**config.mk**
```make
export PLATFORM = ihp-sg13g2
export DESIGN_NAME = axil_to_apb_bridge_flat
export DESIGN_NICKNAME = d
export VERILOG_FILES = /design/src/rtl/axil_to_apb_bridge_pkg.sv /design/src/rtl/axil_to_apb_bridge_if.sv /design/src/rtl/axil_to_apb_bridge.sv /design/src/flat_wrapper.sv
export SDC_FILE = /design/constraint.sdc
export NUM_CORES = 1
export LEC_CHECK = 0
export ABC_AREA = 1
export ABC_CLOCK_PERIOD_IN_PS = 3260
export BUFFER_PORTS_ARGS = -buffer_cell sg13g2_buf_2
export CAP_MARGIN = 40
export CORE_MARGIN = 22
export CORE_UTILIZATION = 40
export DETAILED_ROUTE_END_ITERATION = 12
export PLACE_DENSITY = 0.7
export SLEW_MARGIN = 20
export SYNTH_ARGS = -nofsm -noshare
export SYNTH_HDL_FRONTEND = slang
export SYNTH_SLANG_ARGS = --single-unit
```
**constraint.sdc**
```tcl
create_clock -name pclk -period 3.26 [get_ports pclk]
set_clock_uncertainty 0.05 [all_clocks]
set_input_delay 0.652 -clock pclk [delete_from_list [all_inputs] [get_ports pclk]]
set_output_delay 0.652 -clock pclk [all_outputs]
set_load 0.01 [all_outputs]
```
**src/rtl/axil_to_apb_bridge_pkg.sv**
```systemverilog
// Shared types and constants for the AXI4-Lite to APB3 bridge.
//   state_e       : bridge FSM states
//   arb_e         : which request class was granted last (round-robin memory)
//   RESP_*        : AXI response encodings
//   TIMEOUT_RDATA : read data returned when an APB access is aborted
package axil_apb_pkg;

  typedef enum logic [1:0] {
    IDLE   = 2'd0,
    SETUP  = 2'd1,
    ACCESS = 2'd2,
    RESP   = 2'd3
  } state_e;

  typedef enum logic {
    ARB_READ  = 1'b0,
    ARB_WRITE = 1'b1
  } arb_e;

  localparam logic [1:0]  RESP_OKAY     = 2'b00;
  localparam logic [1:0]  RESP_SLVERR   = 2'b10;
  localparam logic [31:0] TIMEOUT_RDATA = 32'hDEAD_BEEF;

endpackage

```
**src/rtl/axil_to_apb_bridge_if.sv**
```systemverilog
// Bus interfaces for the AXI4-Lite to APB3 bridge.
//   axil_if : AXI4-Lite channels AW/W/B/AR/R.
//             master modport = requester, slave modport = bridge.
//   apb_if  : APB3 psel/penable/pwrite/paddr/pwdata/prdata/pready/pslverr.
//             master modport = bridge, slave modport = target.
interface axil_if #(
  parameter int unsigned ADDR_W = 32,
  parameter int unsigned DATA_W = 32
);
  logic                  awvalid;
  logic                  awready;
  logic [ADDR_W-1:0]     awaddr;
  logic                  wvalid;
  logic                  wready;
  logic [DATA_W-1:0]     wdata;
  logic [DATA_W/8-1:0]   wstrb;
  logic                  bvalid;
  logic                  bready;
  logic [1:0]            bresp;
  logic                  arvalid;
  logic                  arready;
  logic [ADDR_W-1:0]     araddr;
  logic                  rvalid;
  logic                  rready;
  logic [DATA_W-1:0]     rdata;
  logic [1:0]            rresp;

  modport master (
    output awvalid, awaddr, wvalid, wdata, wstrb, bready, arvalid, araddr, rready,
    input  awready, wready, bvalid, bresp, arready, rvalid, rdata, rresp
  );

  modport slave (
    input  awvalid, awaddr, wvalid, wdata, wstrb, bready, arvalid, araddr, rready,
    output awready, wready, bvalid, bresp, arready, rvalid, rdata, rresp
  );
endinterface

interface apb_if #(
  parameter int unsigned ADDR_W = 32,
  parameter int unsigned DATA_W = 32
);
  logic              psel;
  logic              penable;
  logic              pwrite;
  logic [ADDR_W-1:0] paddr;
  logic [DATA_W-1:0] pwdata;
  logic [DATA_W-1:0] prdata;
  logic              pready;
  logic              pslverr;

  modport master (
    output psel, penable, pwrite, paddr, pwdata,
    input  prdata, pready, pslverr
  );

  modport slave (
    input  psel, penable, pwrite, paddr, pwdata,
    output prdata, pready, pslverr
  );
endinterface

```
**src/rtl/axil_to_apb_bridge.sv**
```systemverilog
// AXI4-Lite slave to APB3 master bridge, one transaction in flight.
// Ports:
//   pclk   : single clock for both sides
//   preset : synchronous active-high reset
//   s      : axil_if.slave  - AXI4-Lite requests from the fabric
//   out    : apb_if.master  - APB3 master toward the address-split stage
// Writes need AW and W valid together; partial strobes are refused with
// SLVERR without touching APB. Read/write ties alternate round-robin,
// reads winning the first tie after reset.
// Optional macro AXIL_APB_BRIDGE_TIMEOUT_EN: abort an ACCESS phase after
// TIMEOUT_CYCLES cycles without pready, answering SLVERR (reads return
// 32'hDEAD_BEEF).
module axil_to_apb_bridge
  import axil_apb_pkg::*;
#(
  parameter int unsigned ADDR_W         = 32,
  parameter int unsigned DATA_W         = 32,
  parameter int unsigned TIMEOUT_CYCLES = 256
) (
  input  logic   pclk,
  input  logic   preset,
  axil_if.slave  s,
  apb_if.master  out
);

  state_e            state_q, state_d;
  arb_e              rr_last_q;
  logic              is_wr_q;
  logic [ADDR_W-1:0] paddr_q;
  logic [DATA_W-1:0] pwdata_q;
  logic [DATA_W-1:0] rdata_q;
  logic              pwrite_q;
  logic [1:0]        resp_q;

  logic wr_elig, rd_elig, idle_ok, grant_wr, grant_rd, strb_full;
  logic access_done, timeout_hit;

  assign wr_elig   = s.awvalid & s.wvalid;
  assign rd_elig   = s.arvalid;
  // Readys are gated by reset so every output reads 0 while preset is high.
  assign idle_ok   = (state_q == IDLE) & ~preset;
  assign grant_wr  = idle_ok & wr_elig & (~rd_elig | (rr_last_q == ARB_READ));
  assign grant_rd  = idle_ok & rd_elig & ~grant_wr;
  assign strb_full = &s.wstrb;

  assign access_done = (state_q == ACCESS) & out.pready;

`ifdef AXIL_APB_BRIDGE_TIMEOUT_EN
  localparam int unsigned CNT_W = (TIMEOUT_CYCLES > 2) ? $clog2(TIMEOUT_CYCLES) : 1;
  localparam logic [CNT_W-1:0] CNT_LAST = CNT_W'(TIMEOUT_CYCLES - 1);

  logic [CNT_W-1:0] cnt_q;

  always_ff @(posedge pclk) begin
    if (preset || state_q == SETUP) begin
      cnt_q <= '0;
    end else if (state_q == ACCESS && !out.pready) begin
      cnt_q <= cnt_q + CNT_W'(1);
    end
  end

  // pready on the final counted cycle still completes normally.
  assign timeout_hit = (state_q == ACCESS) & ~out.pready & (cnt_q == CNT_LAST);
`else
  assign timeout_hit = 1'b0;
`endif

  // State register
  always_ff @(posedge pclk) begin
    if (preset) begin
      state_q <= IDLE;
    end else begin
      state_q <= state_d;
    end
  end

  // Next-state logic
  always_comb begin
    state_d = state_q;
    unique case (state_q)
      IDLE: begin
        if (grant_wr && !strb_full) begin
          state_d = RESP;
        end else if (grant_wr || grant_rd) begin
          state_d = SETUP;
        end
      end
      SETUP:  state_d = ACCESS;
      ACCESS: if (out.pready || timeout_hit) state_d = RESP;
      RESP: begin
        if ((is_wr_q && s.bready) || (!is_wr_q && s.rready)) begin
          state_d = IDLE;
        end
      end
      default: state_d = IDLE;
    endcase
  end

  // Output logic
  always_comb begin
    out.psel    = (state_q == SETUP) || (state_q == ACCESS);
    out.penable = (state_q == ACCESS);
    s.bvalid    = (state_q == RESP) && is_wr_q;
    s.rvalid    = (state_q == RESP) && !is_wr_q;
    s.awready   = grant_wr;
    s.wready    = grant_wr;
    s.arready   = grant_rd;
  end

  assign out.pwrite = pwrite_q;
  assign out.paddr  = paddr_q;
  assign out.pwdata = pwdata_q;
  assign s.bresp    = resp_q;
  assign s.rresp    = resp_q;
  assign s.rdata    = rdata_q;

  // Request capture and response datapath
  always_ff @(posedge pclk) begin
    if (preset) begin
      rr_last_q <= ARB_WRITE;
      is_wr_q   <= 1'b0;
      paddr_q   <= '0;
      pwdata_q  <= '0;
      pwrite_q  <= 1'b0;
      resp_q    <= RESP_OKAY;
      rdata_q   <= '0;
    end else begin
      if (grant_wr) begin
        rr_last_q <= ARB_WRITE;
        is_wr_q   <= 1'b1;
        if (strb_full) begin
          paddr_q  <= {s.awaddr[ADDR_W-1:2], 2'b00};
          pwdata_q <= s.wdata;
          pwrite_q <= 1'b1;
        end else begin
          // Refused write: APB-side registers keep the last transfer's values.
          resp_q <= RESP_SLVERR;
        end
      end
      if (grant_rd) begin
        rr_last_q <= ARB_READ;
        is_wr_q   <= 1'b0;
        paddr_q   <= {s.araddr[ADDR_W-1:2], 2'b00};
        pwrite_q  <= 1'b0;
      end
      if (access_done) begin
        resp_q <= out.pslverr ? RESP_SLVERR : RESP_OKAY;
        if (!is_wr_q) rdata_q <= out.prdata;
      end else if (timeout_hit) begin
        resp_q <= RESP_SLVERR;
        if (!is_wr_q) rdata_q <= TIMEOUT_RDATA;
      end
    end
  end

endmodule
```
**src/flat_wrapper.sv**
```systemverilog
// flat-port wrapper written by rule: the top's interface ports become plain ports
module axil_to_apb_bridge_flat import axil_apb_pkg::*;
#(
  parameter int unsigned ADDR_W         = 32,
  parameter int unsigned DATA_W         = 32,
  parameter int unsigned TIMEOUT_CYCLES = 256
)
  (pclk, preset, s_awvalid, s_awaddr, s_wvalid, s_wdata, s_wstrb, s_bready, s_arvalid, s_araddr, s_rready, s_awready, s_wready, s_bvalid, s_bresp, s_arready, s_rvalid, s_rdata, s_rresp, out_psel, out_penable, out_pwrite, out_paddr, out_pwdata, out_prdata, out_pready, out_pslverr);
  axil_if #(.ADDR_W(ADDR_W), .DATA_W(DATA_W)) s_i ();
  apb_if #(.ADDR_W(ADDR_W), .DATA_W(DATA_W)) out_i ();
  input  logic pclk;
  input  logic preset;
  input wire logic [$bits(s_i.awvalid)-1:0] s_awvalid;
  input wire logic [$bits(s_i.awaddr)-1:0] s_awaddr;
  input wire logic [$bits(s_i.wvalid)-1:0] s_wvalid;
  input wire logic [$bits(s_i.wdata)-1:0] s_wdata;
  input wire logic [$bits(s_i.wstrb)-1:0] s_wstrb;
  input wire logic [$bits(s_i.bready)-1:0] s_bready;
  input wire logic [$bits(s_i.arvalid)-1:0] s_arvalid;
  input wire logic [$bits(s_i.araddr)-1:0] s_araddr;
  input wire logic [$bits(s_i.rready)-1:0] s_rready;
  output wire logic [$bits(s_i.awready)-1:0] s_awready;
  output wire logic [$bits(s_i.wready)-1:0] s_wready;
  output wire logic [$bits(s_i.bvalid)-1:0] s_bvalid;
  output wire logic [$bits(s_i.bresp)-1:0] s_bresp;
  output wire logic [$bits(s_i.arready)-1:0] s_arready;
  output wire logic [$bits(s_i.rvalid)-1:0] s_rvalid;
  output wire logic [$bits(s_i.rdata)-1:0] s_rdata;
  output wire logic [$bits(s_i.rresp)-1:0] s_rresp;
  output wire logic [$bits(out_i.psel)-1:0] out_psel;
  output wire logic [$bits(out_i.penable)-1:0] out_penable;
  output wire logic [$bits(out_i.pwrite)-1:0] out_pwrite;
  output wire logic [$bits(out_i.paddr)-1:0] out_paddr;
  output wire logic [$bits(out_i.pwdata)-1:0] out_pwdata;
  input wire logic [$bits(out_i.prdata)-1:0] out_prdata;
  input wire logic [$bits(out_i.pready)-1:0] out_pready;
  input wire logic [$bits(out_i.pslverr)-1:0] out_pslverr;
  assign s_i.awvalid = s_awvalid;
  assign s_i.awaddr = s_awaddr;
  assign s_i.wvalid = s_wvalid;
  assign s_i.wdata = s_wdata;
  assign s_i.wstrb = s_wstrb;
  assign s_i.bready = s_bready;
  assign s_i.arvalid = s_arvalid;
  assign s_i.araddr = s_araddr;
  assign s_i.rready = s_rready;
  assign s_awready = s_i.awready;
  assign s_wready = s_i.wready;
  assign s_bvalid = s_i.bvalid;
  assign s_bresp = s_i.bresp;
  assign s_arready = s_i.arready;
  assign s_rvalid = s_i.rvalid;
  assign s_rdata = s_i.rdata;
  assign s_rresp = s_i.rresp;
  assign out_psel = out_i.psel;
  assign out_penable = out_i.penable;
  assign out_pwrite = out_i.pwrite;
  assign out_paddr = out_i.paddr;
  assign out_pwdata = out_i.pwdata;
  assign out_i.prdata = out_prdata;
  assign out_i.pready = out_pready;
  assign out_i.pslverr = out_pslverr;
  axil_to_apb_bridge #(.ADDR_W(ADDR_W), .DATA_W(DATA_W), .TIMEOUT_CYCLES(TIMEOUT_CYCLES)) u_core (.pclk(pclk), .preset(preset), .s(s_i), .out(out_i));
endmodule
```
**Word-level counts from Yosys, hierarchy flattened**

Index checks and enable logic that the tools add are counted.

- Logic and storage cells: 65
- Bits in registers: 101
- Input port bits: 141
- Output and inout port bits: 108

- Equality and inequality tests: 7
- Reductions and logical operators: 21
- Bitwise logic cells: 13
- Muxes and demuxes: 16

Operator list:

| kind | count |
|---|---|
| two-way mux 32 bit | 5 |
| two-way mux 2 bit | 8 |
| one-hot mux 2 bit (4 select lines) | 1 |
| bitwise AND 1 bit | 7 |
| AND reduction 2 bit | 3 |
| nonzero test 2 bit | 3 |
| logical AND 1 bit | 5 |
| inverter 1 bit | 5 |
| AND reduction 5 bit | 1 |
| equality test 2 bit, second input constant | 2 |
| != test 2 x 1 -> 1 bit, second input constant | 2 |
| AND reduction 4 bit | 1 |
| logical OR 1 bit | 3 |
| != test 3 bit, second input constant | 1 |
| AND reduction 3 bit | 1 |
| equality test 2 x 1 -> 1 bit, second input constant | 1 |
| zero test 1 bit | 2 |
| zero test 2 bit | 1 |
| two-way mux 1 bit | 2 |
| != test 2 bit, second input constant | 1 |
| OR reduction 2 bit | 1 |
| OR 1 bit | 1 |

**Depth between registers and ports, before layout**

Gate-level depths: netlist (run 1).

- Depth after elaboration: 10
- Mapped depth: 10
- Gate-level depth less buffers: 8

**Worst setup path after synthesis (run 1)**

No wires, ideal clock.

- Kind: input -> output
- Start point: in preset
- End point: out s_arready
- Path buffers: 3
- Required time: 2.558 ns
- Setup slack: 1.350 ns
- Cell stages on the path: 6
- Data arrival time: 1.208 ns
- Path through: inv_1 > buf_4 > nand3_1 > nor2_1 > buf_2 > buf_2

- Word-level cells in the longest chain between the ends: 6
- Elaborated cells between the ends (all ways): 7
- Classes of those cells: bitwise: 7

Ends and longest elaborated chain:

| element | RTL line | RTL |
|---|---|---|
| start, declared | flat_wrapper.sv:12 | `input logic preset;` |
| inverter 1 bit * | axil_to_apb_bridge.sv:41 | `assign idle_ok = (state_q == IDLE) & ~preset;` |
| bitwise AND 1 bit * | axil_to_apb_bridge.sv:41 |  |
| bitwise AND 1 bit (2 in a row) | axil_to_apb_bridge.sv:42 | `assign grant_wr = idle_ok & wr_elig & (~rd_elig \| (rr_last_q == ARB_READ));` |
| inverter 1 bit | axil_to_apb_bridge.sv:43 | `assign grant_rd = idle_ok & rd_elig & ~grant_wr;` |
| bitwise AND 1 bit * | axil_to_apb_bridge.sv:43 |  |
| end, declared | flat_wrapper.sv:26 | `output wire logic [$bits(s_i.arready)-1:0] s_arready;` |

Every way passes the cells marked *; elsewhere a longest branch is shown, timed or not.

**Final worst setup path (run 1)**

Ends and elaborated chain as after synthesis.

==> run metrics, run 1 <==
status complete, but fails checks; failing checks fanout limit; CTS tree built; RR Startpoint u_core.state_q[0]; reg2reg end u_core.out.paddr[5]; Max VDD drop 5440 uV; Antenna Cells 0; HP Class reg2reg; worst hold stages 2; CP Class in2out; post-CTS setup buffer count 0; synth unique cells 20; gr usage total 8.19%; Metal4 WL 418 um; dominant cell type by area after synthesis dfrbpq_1; Metal3 wire len 9960 um; Final Max Tran Viols 0; Vias 4752; cts hold-fix bufs 0; first-pass GRT wire length 33700 um; Static Leakage 648 nW; Mapped Area 0.00900 mm2; Layout area overhead 41.1%; Rows 39; Final period util 68.5%; HPWL after detailed placement 19600 um; worst-case reg-to-reg path depth 9; WL Metal2 12900 um; root buffer cell buf_8; final hold viol count 0; Worst path max stage delay 370 ps; ANT nets after route 0; most common cell after layout, fill and taps aside buf_2; crit path DAT 1530 ps; final number of setup-violating endpoints 0; initial antenna violation count 0; pin count of the biggest net entering global routing 17; Syn. warnings 1; Pwr Density 282 mW/mm2; Core Box Area 0.0221 mm2; Tap Cells 0; Syn Inst Count 611; clk buf depth 2; die span in x 194 um; startpoint types input pin; Slew HR 82.8%; clock sink count 100; average wire per standard cell 23.5 um; crit path time final 2230 ps; maxcap violations 0; Setup TNS 0 ps; Critical-path top delay cell nor2_1; port bufs 240; hold endpoint u_core.s.rdata[4]; Synth Register Bits 100; Starting Density 40.8%; Final Wtd Congestion 0.602; nets 1123; vias in the first global route 4919; Worst-Margin Slew 432 ps; num ports 249; DRT iter0 DRCs 175; htree depth 4; Data required, critical path 2560 ps; top cells by area, synth dfrbpq_1, nor2_1, a21oi_1; CP cell instances buf_2 > inv_1 > nand3_1 > nor2_1 > buf_2; total gr overflow 0; share of cells above drive strength 1 27.5%; filler instances 1298; sequential element share of the synthesized area 54.4%; register area 0.00490 mm2; flop2flop setup slack 1460 ps; post-synth top area share 54.4%; TritonRoute pass-1 iters 4; CTS Buf Count 17; worst-path maximum fanout 7; hold path start u_core.s.rdata[4]; Fmax 448 MHz; unrepaired setup endpoints after global routing false; detailed-route DRC error count 0; Clock Latency Late Sink 300 ps; max-fanout violation count 1; via/cell ratio 4.79; Main synth FF type dfrbpq_1; Setup crit end kind primary output; most frequent cells in the layout buf_2, inv_1, nor2_1, dfrbpq_1, tiehi; Avg Inst Size Synth 14.7 um2; Worst-path clk slew 30 ps; full die area 0.0377 mm2; hold_ws 235 ps; Die H 194 um; DRT Wirelength 23300 um; CP dominant cell by count buf_2; multi-input logic area 0.00308 mm2; number of gates resized after CTS 0
## where the power goes
| part | total [W] | switching, W | internal [W] |
|---|---|---|---|
| logic | 0.000558 | 0.000318 | 0.000241 |
| clock network | 0.00112 | 0.000370 | 0.000746 |
| registers | 0.00191 | 0.0000494 | 0.00186 |
| total | 0.00359 | 0.000737 | 0.00285 |
## per-layer routing
metal   up-vias  track usage [%]  part of all wire (%)
Metal5        -                0                     0
Metal4        0            0.193                   1.8
Metal3       61             12.5                    43
Metal2     2054             21.0                    55
Metal1     2637                -                     -
## sequential cells by signal, summed over array words and instances (netlist names)
| name | flops |
|---|---|
| u_core.is_wr_q | 1 |
| u_core.s.rdata | 32 |
| u_core.out.pwrite | 1 |
| u_core.s.bresp | 1 |
| u_core.state_q | 2 |
| u_core.out.pwdata | 32 |
| u_core.out.paddr | 30 |
| u_core.rr_last_q | 1 |
## kinds of logic (layout without fill, tap and decap cells)
family / count (synthesis) / after routing / share of synthesized area (%)
DFF: 100 / 100 / 54.4
other: 2 / 104 / 0.161
buffers and inverters: 151 / 430 / 11.3
AOI/OAI and AO/OA: 101 / 101 / 10.2
and+or+nand+nor: 256 / 256 / 23.8
xor gates and xnor gates: 1 / 1 / 0.161
## synth_stat cells, types with 2 or more instances
| master | instances |
|---|---|
| inv_1 | 102 |
| dfrbpq_1 | 100 |
| nor2_1 | 100 |
| a21oi_1 | 67 |
| nor3_1 | 54 |
| nand2_1 | 45 |
| nand3_1 | 34 |
| o21ai_1 | 34 |
| buf_1 | 21 |
| buf_2 | 17 |
| nor3_2 | 11 |
| buf_4 | 10 |
| nor2b_1 | 6 |
| nand2_2 | 2 |
| nand2b_1 | 2 |
| nor2_2 | 2 |
## worst max-delay path, delay by kind of cell
family,cells,cell delay [ps]
and+or+nand+nor,2,510
buffers and inverters,3,360
## final cells by class
type / count / area share, %
clock buffer: 17 / 5.90
clock inverter: 12 / 0.514
inverter: 103 / 4.43
multi-input combinational: 358 / 24.2
sequential: 100 / 38.6
tie: 104 / 5.94
timing repair buffer: 298 / 20.4
## through the flow
stage / worst slack, ps / cells / area (um2) / util (%) / power, W
after CTS: 1000 / 992 / 12700 / 57.6 / 0.00362
after floorplan: 1350 / 713 / 9750 / - / 0.00224
final: 1030 / 992 / 12700 / 57.6 / 0.00359
after global routing: 917 / 992 / 12700 / 57.6 / 0.00374
after global placement: 964 / 963 / 11900 / 53.9 / 0.00248
after detailed placement: 944 / 963 / 11900 / 53.9 / 0.00249
## worst max path at each step
| stage | start | to |
|---|---|---|
| 2_1_floorplan | preset | s_arready |
| 3_3_place_gp | preset | u_core.out.paddr[5] |
| 3_5_place_dp | preset | u_core.out.paddr[5] |
| 4_1_cts | preset | s_arready |
| 5_1_grt | preset | s_arready |
| 6_report | preset | s_arready |
Note: power is estimated with default switching activity, not from simulation.
==> run 2: changes to the inputs <==
--- a/config.mk
+++ b/config.mk
@@ -6,13 +6,13 @@
 export NUM_CORES = 1
 export LEC_CHECK = 0
 export ABC_AREA = 1
-export ABC_CLOCK_PERIOD_IN_PS = 3260
+export ABC_CLOCK_PERIOD_IN_PS = 1900
 export BUFFER_PORTS_ARGS = -buffer_cell sg13g2_buf_2
 export CAP_MARGIN = 40
 export CORE_MARGIN = 22
 export CORE_UTILIZATION = 40
 export DETAILED_ROUTE_END_ITERATION = 12
-export PLACE_DENSITY = 0.7
+export PLACE_DENSITY = 0.73
 export SLEW_MARGIN = 20
 export SYNTH_ARGS = -nofsm -noshare
 export SYNTH_HDL_FRONTEND = slang
==> constraint.sdc (replaced) <==
create_clock -name pclk -period 1.9 [get_ports pclk]
set_clock_uncertainty 0.05 [all_clocks]
set_input_delay 0.38 -clock pclk [delete_from_list [all_inputs] [get_ports pclk]]
set_output_delay 0.38 -clock pclk [all_outputs]
set_load 0.01 [all_outputs]
==> run 2 against run 1 <==
The run still ends with fanout limit unresolved. Clock power is 71% higher. Die area stayed put. Register-to-register slack worse by 1000 ps. Highest routed layer unchanged. Cell count is 0.60% higher. Utilization is 0.30 points higher. Via count is 0.51% higher. Critical endpoint unchanged. Worst setup slack worse by 700 ps. Critical path depth stayed put. First-iteration DRC count is 1.7% lower. Sequential share of layout area is 0.20 points lower.
==> run metrics, run 2 (synthesized netlist as in run 1, its figures left out) <==
CTS Buf Count 17; flop2flop setup slack 420 ps; TritonRoute pass-1 iters 4; most frequent cells in the layout buf_2, inv_1, nor2_1, dfrbpq_1, tiehi; Fmax 637 MHz; root buffer cell buf_8; RR Startpoint u_core.state_q[1]; Metal4 WL 454 um; Setup crit end kind primary output; initial antenna violation count 0; Slew HR 90.6%; Antenna Cells 0; clock sink count 100; NetSw 0.00126 W; full die area 0.0377 mm2; Starting Density 40.8%; num ports 249; worst-case reg-to-reg path depth 9; share of cells above drive strength 1 27.9%; Max VDD drop 5920 uV; post-CTS setup buffer count 0; hold endpoint u_core.out.pwdata[13]; Final period util 82.7%; reg2reg end u_core.out.pwdata[17]; crit path DAT 1140 ps; first-pass GRT wire length 33800 um; DRT Wirelength 23200 um; detailed-route DRC error count 0; CP Class reg2out; Setup TNS 0 ps; hold path start s_wdata[13]; WL Metal2 13100 um; CP cell instances nor2_2 > nand3_1 > nor2_1 > buf_8 > buf_2; Layout area overhead 41.8%; average wire per standard cell 23.2 um; maxcap violations 0; htree depth 4; vias in the first global route 4892; CTS tree built; worst-path maximum fanout 6; port bufs 240; Final Wtd Congestion 0.599; nets 1129; cts hold-fix bufs 0; clk buf depth 2; Rows 39; crit path time final 1570 ps; Clock Power Share 31.0%; number of gates resized after CTS 0; DRT iter0 DRCs 172; worst hold stages 3; Data required, critical path 1470 ps; HPWL after detailed placement 19500 um; HP Class in2reg; via/cell ratio 4.79; Critical-path top delay cell dfrbpq_1; die span in x 194 um; Final Max Tran Viols 0; max-fanout violation count 1; pin count of the biggest net entering global routing 17; final number of setup-violating endpoints 0; ANT nets after route 0; Pwr Density 482 mW/mm2; startpoint types flip-flop; gate family responsible for the most delay along the worst path simple AND/OR/NAND/NOR gates; switching share of power 20.5%; Int Pwr 0.00490 W; Comb pwr share 15.7%; unrepaired setup endpoints after global routing false; gr usage total 8.15%; Metal3 wire len 9580 um; Worst-Margin Slew 236 ps; Crit path depth 5; Power Total 0.00616 W; status complete, but fails checks; WP buf/inv 2; most common cell after layout, fill and taps aside buf_2; final hold viol count 0; Vias 4776; power share of the sequential group 53.3%; Tap Cells 0; failing checks fanout limit; Die H 194 um; Worst path max stage delay 220 ps; Core Box Area 0.0221 mm2; Clock Latency Late Sink 300 ps; Static Leakage 650 nW; Worst-path clk slew 30 ps; total gr overflow 0
[run 2: cell count changes in the layout (fill, tap and decap cells not counted)]
cell and delta:
buf_1 +1, buf_8 +1, buf_2 +4
[run 2: worst max path at each step]
stage | startpoint | endpoint | slack [ps]
after floorplan | preset | s_arready | 530
after global placement | s_wvalid | u_core.out.pwdata[9] | 230
after CTS | u_core.state_q[0] | s_arready | 300
final | u_core.state_q[1] | s_arready | 330
after global routing | u_core.state_q[0] | s_arready | 190
after detailed placement | preset | u_core.out.pwdata[17] | 140
[run 2: cell type report]
| cell class | count | area [um2] |
|---|---|---|
| fillers | 1269 | 9300 |
| inverters | 103 | 562 |
| multi-input cells | 358 | 3080 |
| clock buffers | 17 | 749 |
| repair buffers | 304 | 2670 |
| clock inverters | 12 | 65.3 |
| tie cells | 104 | 755 |
| flip-flops and latches | 100 | 4900 |
[run 2: power groups by stage]
| stage | combinational [W] | clock, W | sequential (W) |
|---|---|---|---|
| floorplan | 0.000508 | 0 | 0.00333 |
| global placement | 0.000964 | 0 | 0.00330 |
| detailed placement | 0.000977 | 0 | 0.00331 |
| CTS | 0.000982 | 0.00195 | 0.00328 |
| global route | 0.00109 | 0.00203 | 0.00330 |
| finish | 0.000966 | 0.00191 | 0.00328 |
[run 2: layer usage]
metal,vias up,global-route usage [%],part of all wire [%]
Metal5,-,0,0
Metal1,2656,-,-
Metal3,63,12.0,41
Metal4,0,0.121,2.0
Metal2,2057,21.6,57
[run 2: worst reg2reg max path: stages (launching register included)]
cell and delay, ps:
dfrbpq_1 220, nor2_2 120, nand2_2 80, nor2_2 120, nand2_2 110, buf_1 160, inv_2 110, buf_1 190
nor2_1 60, nor3_1 110
[run 2: metrics by stage]
| stage | std cells | hold slack [ps] | util, % | worst slack (ps) | instance area, um2 |
|---|---|---|---|---|---|
| floorplan | 713 | 236 | - | 534 | 9750 |
| global placement | 969 | 224 | 54.2 | 226 | 12000 |
| detailed placement | 969 | 228 | 54.2 | 136 | 12000 |
| CTS | 998 | 200 | 57.9 | 303 | 12800 |
| global route | 998 | 176 | 57.9 | 188 | 12800 |
| finish | 998 | 215 | 57.9 | 329 | 12800 |
==> run 3: changes to the inputs <==
--- a/config.mk
+++ b/config.mk
@@ -5,14 +5,14 @@
 export SDC_FILE = /design/constraint.sdc
 export NUM_CORES = 1
 export LEC_CHECK = 0
-export ABC_AREA = 1
-export ABC_CLOCK_PERIOD_IN_PS = 1900
+export ABC_AREA = 0
+export ABC_CLOCK_PERIOD_IN_PS = 1570
 export BUFFER_PORTS_ARGS = -buffer_cell sg13g2_buf_2
 export CAP_MARGIN = 40
 export CORE_MARGIN = 22
 export CORE_UTILIZATION = 40
 export DETAILED_ROUTE_END_ITERATION = 12
-export PLACE_DENSITY = 0.73
+export PLACE_DENSITY = 0.7
 export SLEW_MARGIN = 20
 export SYNTH_ARGS = -nofsm -noshare
 export SYNTH_HDL_FRONTEND = slang
==> constraint.sdc (replaced) <==
create_clock -name pclk -period 1.57 [get_ports pclk]
set_clock_uncertainty 0.05 [all_clocks]
set_input_delay 0.314 -clock pclk [delete_from_list [all_inputs] [get_ports pclk]]
set_output_delay 0.314 -clock pclk [all_outputs]
set_load 0.01 [all_outputs]
==> run 3 against run 2 <==
The run still ends with fanout limit unresolved. Utilization up 1.1 points. Worst setup slack worse by 260 ps. Total power up 6.2%. Largest cell class unchanged. Count of clock-buffer cells in the layout unchanged. Design area up 2.1%. Cell count down 5.5%. Routed wire length up 4.3%. Global-route usage up 0.17 points. Flip-flop and latch count unchanged.
==> run metrics, run 3 <==
Critical-path top delay cell dfrbpq_2; via/cell ratio 5.01; Fmax 668 MHz; Antenna Cells 0; final hold viol count 0; most frequent cells in the layout buf_2, nand2_1, tiehi; Pwr Density 501 mW/mm2; Int Pwr 0.00541 W; worst-path maximum fanout 7; first-pass GRT wire length 35400 um; Post-Place Cells 902; Vias 4720; Main synth FF type dfrbpq_1; Avg Inst Size Synth 16.8 um2; Die H 195 um; flop2flop setup slack 190 ps; Comb pwr share 8.8%; hold_ws 132 ps; TritonRoute pass-1 iters 4; power share of the sequential group 55.6%; share of cells above drive strength 1 36.3%; full die area 0.0379 mm2; dominant cell type by area after synthesis dfrbpq_1; Mapped Area 0.00909 mm2; cts hold-fix bufs 0; HPWL after detailed placement 20300 um; post-synth top area share 53.9%; final number of setup-violating endpoints 0; CP Class reg2out; initial antenna violation count 0; Final Instance Count excl. Fillers 943; Syn Inst Count 540; final core utilization 58.9%; Syn. warnings 1; total gr overflow 0; CTS tree built; htree depth 4; gr usage total 8.32%; Worst-path clk slew 30 ps; Synth Register Bits 100; top cells by count, synth nand2_1, dfrbpq_1, a21oi_1, buf_1, and2_1; Max VDD drop 8000 uV; most common cell after layout, fill and taps aside buf_2; vias in the first global route 5024; clock sink count 100; Tap Cells 0; DRT Wirelength 24200 um; clk buf depth 2; Slew HR 88.6%; die span in x 195 um; Clock Power Share 35.6%; ANT nets after route 0; WP buf/inv 3; Static Leakage 640 nW; detailed-route DRC error count 0; DRT iter0 DRCs 176; Worst path max stage delay 210 ps; CP cell instances or3_1 > nor3_2 > buf_8 > buf_4 > buf_2; top cells by area, synth dfrbpq_1, nand2_1, a221oi_1; CTS Buf Count 17; Starting Density 41.0%; Final Max Tran Viols 0; status complete, but fails checks; Layout area overhead 43.6%; Setup crit end kind primary output; sequential element share of the synthesized area 53.9%; num ports 249; gate family responsible for the most delay along the worst path simple AND/OR/NAND/NOR gates; port bufs 240; crit path DAT 1130 ps; Final period util 95.3%; Core Box Area 0.0221 mm2; root buffer cell buf_8; HP Class in2reg; Data required, critical path 1210 ps; Worst-Margin Slew 285 ps; switching share of power 17.3%; pin count of the biggest net entering global routing 17; Metal3 wire len 11800 um; WL Metal2 11900 um; nets 1074; Metal4 WL 405 um; startpoint types flip-flop; Final Wtd Congestion 0.620; crit path time final 1500 ps; most instantiated library cell after synthesis nand2_1; maxcap violations 0; synth unique cells 32; highest metal used Metal4; Clock Latency Late Sink 300 ps; NetSw 0.00113 W; Rows 39; average wire per standard cell 25.6 um; max-fanout violation count 1; failing checks fanout limit
run 3: metrics by stage:
step	TNS (ps)	worst slack, ps	cell area (um2)	power, W
2_1_floorplan	0	287	9830	0.00394
3_3_place_gp	0	92.5	12100	0.00422
3_5_place_dp	0	102	12100	0.00423
4_1_cts	0	35.2	13000	0.00658
5_1_grt	-21.7	-16.4	13000	0.00676
6_report	0	73.8	13000	0.00654
run 3: cell families (layout without fill, tap and decap cells):
kind of cell,after synthesis,count (layout),synth area share [%]
XOR/XNOR,1,1,0.160
flip-flops,100,100,53.9
other,2,104,0.160
AO/OA/AOI/OAI,128,128,17.0
AND/OR/NAND/NOR,222,222,20.8
buffers and inverters,86,387,7.79
multiplexers,1,1,0.200
run 3: power groups by stage:
| stage | clock (W) | sequential, W | combinational, W |
|---|---|---|---|
| 2_1_floorplan | 0 | 0.00368 | 0.000261 |
| 3_3_place_gp | 0 | 0.00367 | 0.000550 |
| 3_5_place_dp | 0 | 0.00367 | 0.000557 |
| 4_1_cts | 0.00238 | 0.00364 | 0.000559 |
| 5_1_grt | 0.00248 | 0.00364 | 0.000636 |
| 6_report | 0.00233 | 0.00364 | 0.000574 |
run 3: cell type report:
| type | count | area (um2) |
|---|---|---|
| timing repair buffer | 326 | 2930 |
| clock buffer | 17 | 749 |
| inverter | 32 | 174 |
| multi-input combinational | 352 | 3470 |
| fill | 1248 | 9100 |
| sequential | 100 | 4900 |
| tie | 104 | 755 |
| clock inverter | 12 | 65.3 |
run 3: worst paths after layout:
check,startpoint,to,cells past startpoint
max,u_core.state_q[1],s_awready,5
min,s_wdata[31],u_core.out.pwdata[31],3
max reg2reg,u_core.state_q[1],u_core.out.paddr[9],8
min reg2reg,u_core.s.rdata[28],u_core.s.rdata[28],2
run 3: repair_timing:
item	in CTS	in global routing
setup buffers	1	11
resized for setup	1	3
setup endpoints to repair	2	2
pin swaps	1	2
run 3: tightest hold or removal path, cell delays in order:
cell	delay (ps)
buf_2	60
nand2_2	30
a21oi_2	40
run 3: metal layers:
metal	GRT usage, %	up-vias
Metal2	19.3	2071
Metal1	-	2589
Metal3	14.4	60
Metal4	0	0
Metal5	0	-
